### src/rtl/uart_pkg.sv
// Shared types and width helpers for the parametrised UART receiver.
// The optional parity feature is enabled by defining UART_RX_PARITY_EN.
`timescale 1ns/1ps
package uart_pkg;

    typedef enum logic [2:0] {
        IDLE,
        START,
        DATA,
        PARITY,
        STOP,
        WAIT_HI
    } rx_state_t;

    localparam int DEF_CLKS_PER_BIT = 5;
    localparam int DEF_DATA_BITS    = 8;
    localparam int DEF_FIFO_DEPTH   = 4;

    // Bit-timer width: must hold CLKS_PER_BIT-1.
    function automatic int cnt_width(input int clks_per_bit);
        return (clks_per_bit > 2) ? $clog2(clks_per_bit) : 1;
    endfunction

    // Bit-index width: must hold DATA_BITS-1.
    function automatic int idx_width(input int data_bits);
        return (data_bits > 2) ? $clog2(data_bits) : 1;
    endfunction

endpackage

### src/rtl/rx_fifo.sv
// Synchronous first-word-fall-through FIFO; push and pop may coincide at any fill level.
// Head data reads as zero while empty so the read port is clean after reset.
`timescale 1ns/1ps
module rx_fifo
    import uart_pkg::*;
#(
    parameter int DEPTH = DEF_FIFO_DEPTH,
    parameter int WIDTH = DEF_DATA_BITS
) (
    input  logic                     clk,
    input  logic                     xreset,
    input  logic                     push,
    input  logic [WIDTH-1:0]         wr_data,
    input  logic                     pop,
    output logic [WIDTH-1:0]         rd_data,
    output logic                     full,
    output logic                     empty,
    output logic [$clog2(DEPTH):0]   count
);

    localparam int AW = $clog2(DEPTH);

    logic [WIDTH-1:0] mem_q [DEPTH];
    logic [AW-1:0]    wr_ptr_q;
    logic [AW-1:0]    rd_ptr_q;
    logic [AW:0]      count_q;
    logic [AW:0]      count_d;
    logic             push_ok;
    logic             pop_ok;

    assign empty   = (count_q == '0);
    assign full    = (count_q == (AW+1)'(DEPTH));
    assign pop_ok  = pop & ~empty;
    assign push_ok = push & (~full | pop_ok);

    // NOTE: every always_comb output gets a default first, so no path can leave it unassigned and infer a latch.
    always_comb begin
        count_d = count_q;
        case ({push_ok, pop_ok})
            2'b10:   count_d = count_q + 1'b1;
            2'b01:   count_d = count_q - 1'b1;
            default: count_d = count_q;
        endcase
    end

    always_ff @(posedge clk) begin
        if (!xreset) begin
            wr_ptr_q <= '0;
            rd_ptr_q <= '0;
            count_q  <= '0;
        end else begin
            if (push_ok) wr_ptr_q <= wr_ptr_q + 1'b1;
            if (pop_ok)  rd_ptr_q <= rd_ptr_q + 1'b1;
            count_q <= count_d;
        end
    end

    // NOTE: the storage array is deliberately not reset; pointers and count define validity, and rd_data is masked while empty.
    always_ff @(posedge clk) begin
        if (push_ok) mem_q[wr_ptr_q] <= wr_data;
    end

    assign rd_data = empty ? '0 : mem_q[rd_ptr_q];
    assign count   = count_q;

endmodule

### src/rtl/uart_rx_fifo.sv
// UART receiver (start + DATA_BITS + [parity] + stop) feeding a FWFT FIFO with valid/ready read port.
// Define UART_RX_PARITY_EN to expect a parity bit before the stop bit.
`timescale 1ns/1ps
module uart_rx_fifo
    import uart_pkg::*;
#(
    parameter int CLKS_PER_BIT = DEF_CLKS_PER_BIT,
    parameter int DATA_BITS    = DEF_DATA_BITS,
    parameter int FIFO_DEPTH   = DEF_FIFO_DEPTH,
    parameter int PARITY_ODD   = 0
) (
    input  logic                          clk,
    input  logic                          xreset,
    input  logic                          rs_rx,
    output logic [DATA_BITS-1:0]          rd_data,
    output logic                          rd_valid,
    input  logic                          rd_ready,
    output logic [$clog2(FIFO_DEPTH):0]   fifo_count,
    output logic                          frame_err,
    output logic                          overrun,
    output logic                          parity_err
);

    localparam int              CNT_W    = cnt_width(CLKS_PER_BIT);
    localparam int              IDX_W    = idx_width(DATA_BITS);
    localparam logic [CNT_W-1:0] HALF_BIT = CNT_W'(CLKS_PER_BIT / 2 - 1);
    localparam logic [CNT_W-1:0] FULL_BIT = CNT_W'(CLKS_PER_BIT - 1);
    localparam logic [IDX_W-1:0] LAST_IDX = IDX_W'(DATA_BITS - 1);

    logic                 sync1_q;
    logic                 rx_s_q;
    rx_state_t            state_q;
    logic [CNT_W-1:0]     cnt_q;
    logic [IDX_W-1:0]     bit_idx_q;
    logic [DATA_BITS-1:0] shift_q;
    logic                 stop_sample;
    logic                 good_frame;
    logic                 fifo_full;
    logic                 fifo_empty;

    // NOTE: sequential state uses non-blocking assignments so every flop samples pre-edge values.
    always_ff @(posedge clk) begin
        if (!xreset) begin
            sync1_q <= 1'b1;
            rx_s_q  <= 1'b1;
        end else begin
            sync1_q <= rs_rx;
            rx_s_q  <= sync1_q;
        end
    end

`ifdef UART_RX_PARITY_EN
    logic par_bad_q;

    always_ff @(posedge clk) begin
        if (!xreset) begin
            par_bad_q <= 1'b0;
        end else if (state_q == PARITY && cnt_q == '0) begin
            par_bad_q <= rx_s_q ^ (^shift_q) ^ PARITY_ODD[0];
        end
    end
`endif

    always_ff @(posedge clk) begin
        if (!xreset) begin
            state_q   <= IDLE;
            cnt_q     <= '0;
            bit_idx_q <= '0;
            shift_q   <= '0;
        end else begin
            case (state_q)
                IDLE: begin
                    if (!rx_s_q) begin
                        state_q <= START;
                        cnt_q   <= HALF_BIT;
                    end
                end
                START: begin
                    if (cnt_q != '0) begin
                        cnt_q <= cnt_q - 1'b1;
                    end else if (!rx_s_q) begin
                        state_q   <= DATA;
                        cnt_q     <= FULL_BIT;
                        bit_idx_q <= '0;
                    end else begin
                        state_q <= IDLE;
                    end
                end
                DATA: begin
                    if (cnt_q != '0) begin
                        cnt_q <= cnt_q - 1'b1;
                    end else begin
                        shift_q   <= {rx_s_q, shift_q[DATA_BITS-1:1]};
                        cnt_q     <= FULL_BIT;
                        bit_idx_q <= bit_idx_q + 1'b1;
                        if (bit_idx_q == LAST_IDX) begin
`ifdef UART_RX_PARITY_EN
                            state_q <= PARITY;
`else
                            state_q <= STOP;
`endif
                        end
                    end
                end
`ifdef UART_RX_PARITY_EN
                PARITY: begin
                    if (cnt_q != '0) begin
                        cnt_q <= cnt_q - 1'b1;
                    end else begin
                        cnt_q   <= FULL_BIT;
                        state_q <= STOP;
                    end
                end
`endif
                STOP: begin
                    if (cnt_q != '0) begin
                        cnt_q <= cnt_q - 1'b1;
                    end else begin
                        state_q <= rx_s_q ? IDLE : WAIT_HI;
                    end
                end
                WAIT_HI: begin
                    // A held-low break line must return high before another start bit counts.
                    if (rx_s_q) state_q <= IDLE;
                end
                default: state_q <= IDLE;
            endcase
        end
    end

    assign stop_sample = (state_q == STOP) && (cnt_q == '0);
    assign frame_err   = stop_sample & ~rx_s_q;

`ifdef UART_RX_PARITY_EN
    assign good_frame  = stop_sample & rx_s_q & ~par_bad_q;
    assign parity_err  = stop_sample & rx_s_q & par_bad_q;
`else
    assign good_frame  = stop_sample & rx_s_q;
    assign parity_err  = 1'b0;
`endif

    // A full FIFO still accepts the word when the consumer pops in the same cycle.
    assign overrun  = good_frame & fifo_full & ~rd_ready;
    assign rd_valid = ~fifo_empty;

    rx_fifo #(
        .DEPTH (FIFO_DEPTH),
        .WIDTH (DATA_BITS)
    ) u_fifo (
        .clk     (clk),
        .xreset  (xreset),
        .push    (good_frame),
        .wr_data (shift_q),
        .pop     (rd_valid & rd_ready),
        .rd_data (rd_data),
        .full    (fifo_full),
        .empty   (fifo_empty),
        .count   (fifo_count)
    );

endmodule

### config.mk
export PLATFORM = asap7
export DESIGN_NAME = uart_rx_fifo
export DESIGN_NICKNAME = d
export VERILOG_FILES = /design/src/rtl/uart_pkg.sv /design/src/rtl/rx_fifo.sv /design/src/rtl/uart_rx_fifo.sv
export SDC_FILE = /design/constraint.sdc
export NUM_CORES = 1
export LEC_CHECK = 0
export BUFFER_PORTS_ARGS = -buffer_cell BUFx4_ASAP7_75t_R
export CAP_MARGIN = 0
export CORE_MARGIN = 1
export CORE_UTILIZATION = 50
export CORNER = BC
export DETAILED_ROUTE_END_ITERATION = 8
export HOLD_SLACK_MARGIN = 6.0
export PLACE_DENSITY = 0.79
export SYNTH_ARGS = -nofsm -noshare
export SYNTH_HDL_FRONTEND = slang
export SYNTH_HIERARCHICAL = 1
export SYNTH_MINIMUM_KEEP_SIZE = 0
export SYNTH_SLANG_ARGS = --single-unit
### constraint.sdc
# times in ps, capacitances in fF
create_clock -name clk -period 480 [get_ports clk]
set_clock_uncertainty 5 [all_clocks]
set_input_delay 48 -clock clk [delete_from_list [all_inputs] [get_ports clk]]
set_output_delay 48 -clock clk [all_outputs]
set_load 2 [all_outputs]
Word-level counts from Yosys, hierarchy flattened

Memory sizes are Yosys's and may differ from the RTL's. A register that Yosys moved wholly into a read port is not among the register bits.
Cells that the tools add are included.
Widths: inputs -> output; s select.

Add/sub/neg operators: 6
Equal/unequal tests: 17
Multiplexer cells: 24
Bitwise operators: 13
Reduce and logical (&&, ||, !) cells: 12

Operator list:

| kind                | count |
|---|---|
| $mux 3              | 14 |
| $ne 2x2->1 const B  | 8 |
| $pmux 3 s5          | 1 |
| $eq 3x3->1 const B  | 4 |
| $pmux 3 s2          | 2 |
| $pmux 3 s4          | 1 |
| $logic_not 3->1     | 3 |
| $mux 8              | 1 |
| $reduce_and 4->1    | 2 |
| $and 1x1->1         | 7 |
| $add 3x1->3 const B | 2 |
| $mux 2              | 3 |
| $reduce_and 6->1    | 1 |
| $sub 3x1->3 const B | 2 |
| $not 1->1           | 5 |
| $add 2x1->2 const B | 2 |
| $reduce_bool 2->1   | 2 |
| $reduce_bool 4->1   | 1 |
| $eq 3x1->1 const B  | 1 |
| $eq 3x2->1 const B  | 1 |
| $ne 3x3->1 const B  | 1 |
| $reduce_bool 3->1   | 1 |
| $eq 2x1->1 const B  | 1 |
| $eq 2x2->1 const B  | 1 |
| 4 further kinds     | 5 |

Flip-flop bits (word level): 26
RAM bits: 32
Bits of input ports: 4
Memories kept: 1

Memory list:

| name         | words | width | rd ports | clocked after memory_dff | wr ports | RTL line      | source |
|---|---|---|---|---|---|---|---|
| u_fifo.mem_q | 4     | 8     | 1        | 1                        | 1        | rx_fifo.sv:23 | `logic [WIDTH-1:0] mem_q [DEPTH];` |

Depth between registers and ports, before layout

Depth in word-level cells: 8
Mapped depth: 12
Gate-level depth less buffers: 9

Modules after synthesis

The synthesis kept the hierarchy.

Modules (own cells, without submodules):

| module       | times used | cells an instance | area each (µm²) |
|---|---|---|---|
| rx_fifo      | 1          | 240               | 29.583 |
| uart_rx_fifo | 1          | 122               | 15.076 |

Worst setup path after synthesis

OpenSTA, ideal clock, no wires.

Kind: reg2reg
From: register u_fifo.count_q[1] (netlist: u_fifo/count[1])
To: memory u_fifo/mem_q[3][0] in the netlist's numbering
Library setup time: 7.7 ps
Arrival time: 242.0 ps
Data required time: 467.3 ps
Path slack: 225.3 ps
Stages on the path, launching flop included: 12
Path buffers: 2
Period minus slack after synthesis: 254.7 ps
Cell sequence: DFFHQNx1 > INVx4 > OR3x1 > BUFx6f > INVx6 > INVx1 > AND2x2 > INVx2 > AND4x1 > BUFx2 > NOR2x1 > OA21x2

Longest elaborated chain between the ends: 8
Elaborated cells on any way between the ends: 10
Those cells by class: eq/ne (1); mux (2); bitwise (6); reduce/logical (1)

RTL lines:

| item                           | RTL line            | source |
|---|---|---|
| start: declaration             | rx_fifo.sv:26       | `logic [AW:0] count_q;` |
| start signal: assignment       | rx_fifo.sv:54       | `count_q <= count_d;` |
| $logic_not 3->1 *              | rx_fifo.sv:31       | `assign empty = (count_q == '0);` |
| via fifo_empty                 | uart_rx_fifo.sv:39  | `logic fifo_empty;` |
| $not 1->1 *                    | uart_rx_fifo.sv:144 | `assign rd_valid = ~fifo_empty;` |
| via rd_valid                   | uart_rx_fifo.sv:16  | `output logic rd_valid,` |
| $and 1x1->1                    | uart_rx_fifo.sv:154 | `.pop (rd_valid & rd_ready),` |
| $and 1x1->1 *                  | rx_fifo.sv:33       | `assign pop_ok = pop & ~empty;` |
| $or 1x1->1 *                   | rx_fifo.sv:34       | `assign push_ok = push & (~full \| pop_ok);` |
| $and 1x1->1 *                  | rx_fifo.sv:34       |  |
| $mux 1 *                       | rx_fifo.sv:60       | `if (push_ok) mem_q[wr_ptr_q] <= wr_data;` |
| $mux 1 (not written as such) * | rx_fifo.sv:60       |  |
| end: declaration               | rx_fifo.sv:23       |  |

The timed path passes the listed nets; every way through them passes the cells marked *.

==> key figures <==
Run status
  • Status: finished clean

Routing
  • Final ANT Viol Nets: 0
  • Via count: approximately 3,000
  • Via-to-Cell Ratio: just under 7
  • Drt first pass iters: 3
  • Starting DRT DRC Count: 98
  • M2 WL: between 200 and 300 microns
  • DR WL/cell: about 1.5 microns
  • M4 Wirelength: about 47 microns
  • M3 routed WL: 315 microns
  • Top Layer Used: M5
  • WL final: roughly 680 microns
  • # DRC: 0

Worst setup path
  • Kind of critical path: register to output port
  • Worst-path fanout max: 32
  • Worst setup SP type: register
  • Worst R2R Path Depth: 9
  • Crit path DAT: between 200 and 300 ps
  • WP data required: between 400 and 500 ps
  • CP endpoint kind: output port

CTS
  • Hold_buf cts: 0
  • Number of setup buffers added after CTS: 0
  • Cells resized by post-CTS repair: 0
  • Clock Pin Slew Worst Setup and Hold Paths: between 20 and 25 ps
  • Worst skew pair latency: ~45 ps
  • Clk sinks: 60
  • TritonCTS clock tree: done
  • Total CTS buffers: 9
  • Root buf cell: BUFx2
  • H-tree levels: 3
  • Buffer depth of the longest clock path: 2

Yosys
  • Compound-gate portion of the synthesized area: 24.42%
  • Netlist Area Pre-Place: between 40 and 50 sq um
  • Post-synth top cells: 60 x DFFHQNx1, 55 x INVx1, 34 x NAND2x1
  • Synth unique cells: 36
  • Most area-consuming cells after synthesis: DFFHQNx1 39%, OA211x2 7.8%, NAND2x1 6.7%
  • Share of the synthesized area in the top cell type: 39.18%
  • Syn Nets: 366
  • Most used DFF post-synth: DFFHQNx1
  • Synth area leader: DFFHQNx1
  • Count leader, synth: DFFHQNx1
  • Largest family of logic cells by synthesized area: compound AO/OA/AOI/OAI gates
  • Synthesized area per cell: ~0.12 sq um
  • Yosys reg bits: 60
  • Xor/xnor share of the synthesized area: 1.828%
  • Asr flop ratio synth: 0%
  • Adder-cell area share of the yosys netlist: 0%
  • Post-synthesis simple-gate area fraction: a little under a quarter
  • Yosys warnings: 33
  • Register area share after synthesis: between 30% and 40%
  • Mapped Cells: between 300 and 400

Layout
  • Fillers: ~450
  • Layout Nets: about 370
  • Share of layout cells above drive strength 1: a little under a third
  • Layout overhead on the synthesized area: 7.802%
  • Post-route insts no fill: 442
  • # diodes: 0
  • Final Core Density: between 50% and 60%

Floorplan
  • Die height: 11.45 microns
  • DIE AREA: ~130 sq um
  • Die width: 11.45 microns
  • Initial Util: around half
  • I/O pin count: 19
  • Std cell rows: 34
  • Core area: about 86 sq um

Worst hold path
  • Hold path depth: 2
  • Worst Hold Class: input port to register

Power and ir drop
  • Net switching power: between 70 and 80 uW
  • VDD IR max: ~2700 uV
  • Power Dens Cells: about 7600 mW/mm^2
  • Net Sw Frac: 21.41%
  • Clk pwr share: 45.0%
  • Leak Pwr: 0.03400 uW
  • Reg power frac: around 52%
  • Comb pwr share: about 2.9%
  • P_int: 286.7 uW

Global route
  • Vias in the first global route: ~2,700
  • Gr usage total: ~6.6%
  • Global-route wire length before repair: roughly 1200 microns
  • Largest net degree at the start of global routing: 33
  • Overflow left after global routing: 0

STA
  • Slew Viols, Final: 0
  • # setup viols final: 0
  • Worst slew pin tran: between 150 and 200 ps
  • Final cycle utilization of the critical path: 63.34%
  • Fmax: 3289 MHz
  • Final number of hold-violating endpoints: 0
  • Minimum clock period: between 300 and 400 ps
  • Total Neg Setup Slack: 0 ps
  • RSZ-0062 raised after global routing: no
  • Normalized max-slew margin: around two fifths

Flow run
  • Max cap viols: 0

Placed design
  • Cell count after placement: around 430
  • Gpl congestion: 0.5618
  • Detailed placement HPWL: 487.2 microns
  • PortBufs: 17
[cell families (layout without fill, tap and decap cells)]
family | after synthesis | after routing
AO/OA/AOI/OAI | 104 | 104
other | 1 | 1
flip-flops | 60 | 60
AND/OR/NAND/NOR | 109 | 109
buffers and inverters | 83 | 95
XOR/XNOR | 5 | 5
[metal layers]
metal  global-route usage [%]  up-vias
M7                          0        -
M4                      2.074       24
M3                      12.24      127
M1                          -     1228
M5                      2.425        0
M6                          0        0
M2                      15.41     1594
[placed cells by master (no fill, tap or decap), types with 3 or more instances in the layout]
master / instances
AO21x1: 31
BUFx2: 10
OAI21x1: 3
DFFHQNx1: 60
AND4x1: 6
INVx1: 55
NOR2x1: 5
OR3x1: 16
OA211x2: 30
NAND2x1: 34
AOI21x1: 11
AND3x1: 30
AND3x2: 3
BUFx4: 17
AND2x2: 4
OA21x2: 26
[power groups by stage]
stage	Combinational [uW]	Clock, uW	Sequential, uW
2_1_floorplan	10.3	0	197
3_3_place_gp	10.6	0	198
3_5_place_dp	10.7	0	198
4_1_cts	10.7	166	190
5_1_grt	11.3	172	190
6_report	10.8	164	190
[stage by stage]
stage          setup slack, ps  total power (uW)  area [sq um]  hold WS (ps)
6_report                 176.0             364.9         48.14         15.39
5_1_grt                  168.4             373.2         48.14         11.38
4_1_cts                  179.0             366.7         48.14         13.95
3_5_place_dp             189.6             208.5         46.20         25.69
3_3_place_gp             192.8             208.4         46.20         25.43
2_1_floorplan            225.3             207.5         44.66         25.38
[layout make-up]
| class | count | area [sq um] | area share [%] |
|---|---|---|---|
| repair buffers | 18 | 1.823 | 3.786 |
| well taps | 68 | 1.983 | 4.119 |
| clock inverters | 1 | 0.07290 | 0.1514 |
| flip-flops and latches | 60 | 17.50 | 36.34 |
| tie cells | 1 | 0.04374 | 0.09085 |
| multi-input cells | 218 | 21.84 | 45.37 |
| clock buffers | 15 | 1.866 | 3.876 |
| inverters | 61 | 3.018 | 6.269 |
[critical path, cell delays in order, from the launching register on]
cell	delay, ps
DFFHQNx1	107
OA211x2	53
OA21x2	18
BUFx4	19
[flip-flops by register name, indices dropped and copies added, names as in the netlist, 2 cells and up, named ones only]
| name | cells |
|---|---|
| u_fifo/rd_ptr_q | 2 |
| state_q | 3 |
| bit_idx_q | 3 |
| cnt_q | 3 |
| u_fifo/mem_q | 32 |
| u_fifo/wr_ptr_q | 2 |
| u_fifo/count | 3 |
| shift_q | 8 |
[path summary, 6_finish.rpt]
| path | from | endpoint | slack [ps] |
|---|---|---|---|
| hold / removal | rs_rx | sync1_q$_SDFF_PN1_ | 15 |
| setup / recovery | register | rd_data[0] | 176 |
| setup reg to reg | u_fifo/count[2]$_SDFFE_PN0P_ | u_fifo/mem_q[1][0]$_DFFE_PP_ | 184 |
| hold reg to reg | sync1_q$_SDFF_PN1_ | rx_s_q$_SDFF_PN1_ | 26 |
(Power assumes the default switching activity.)
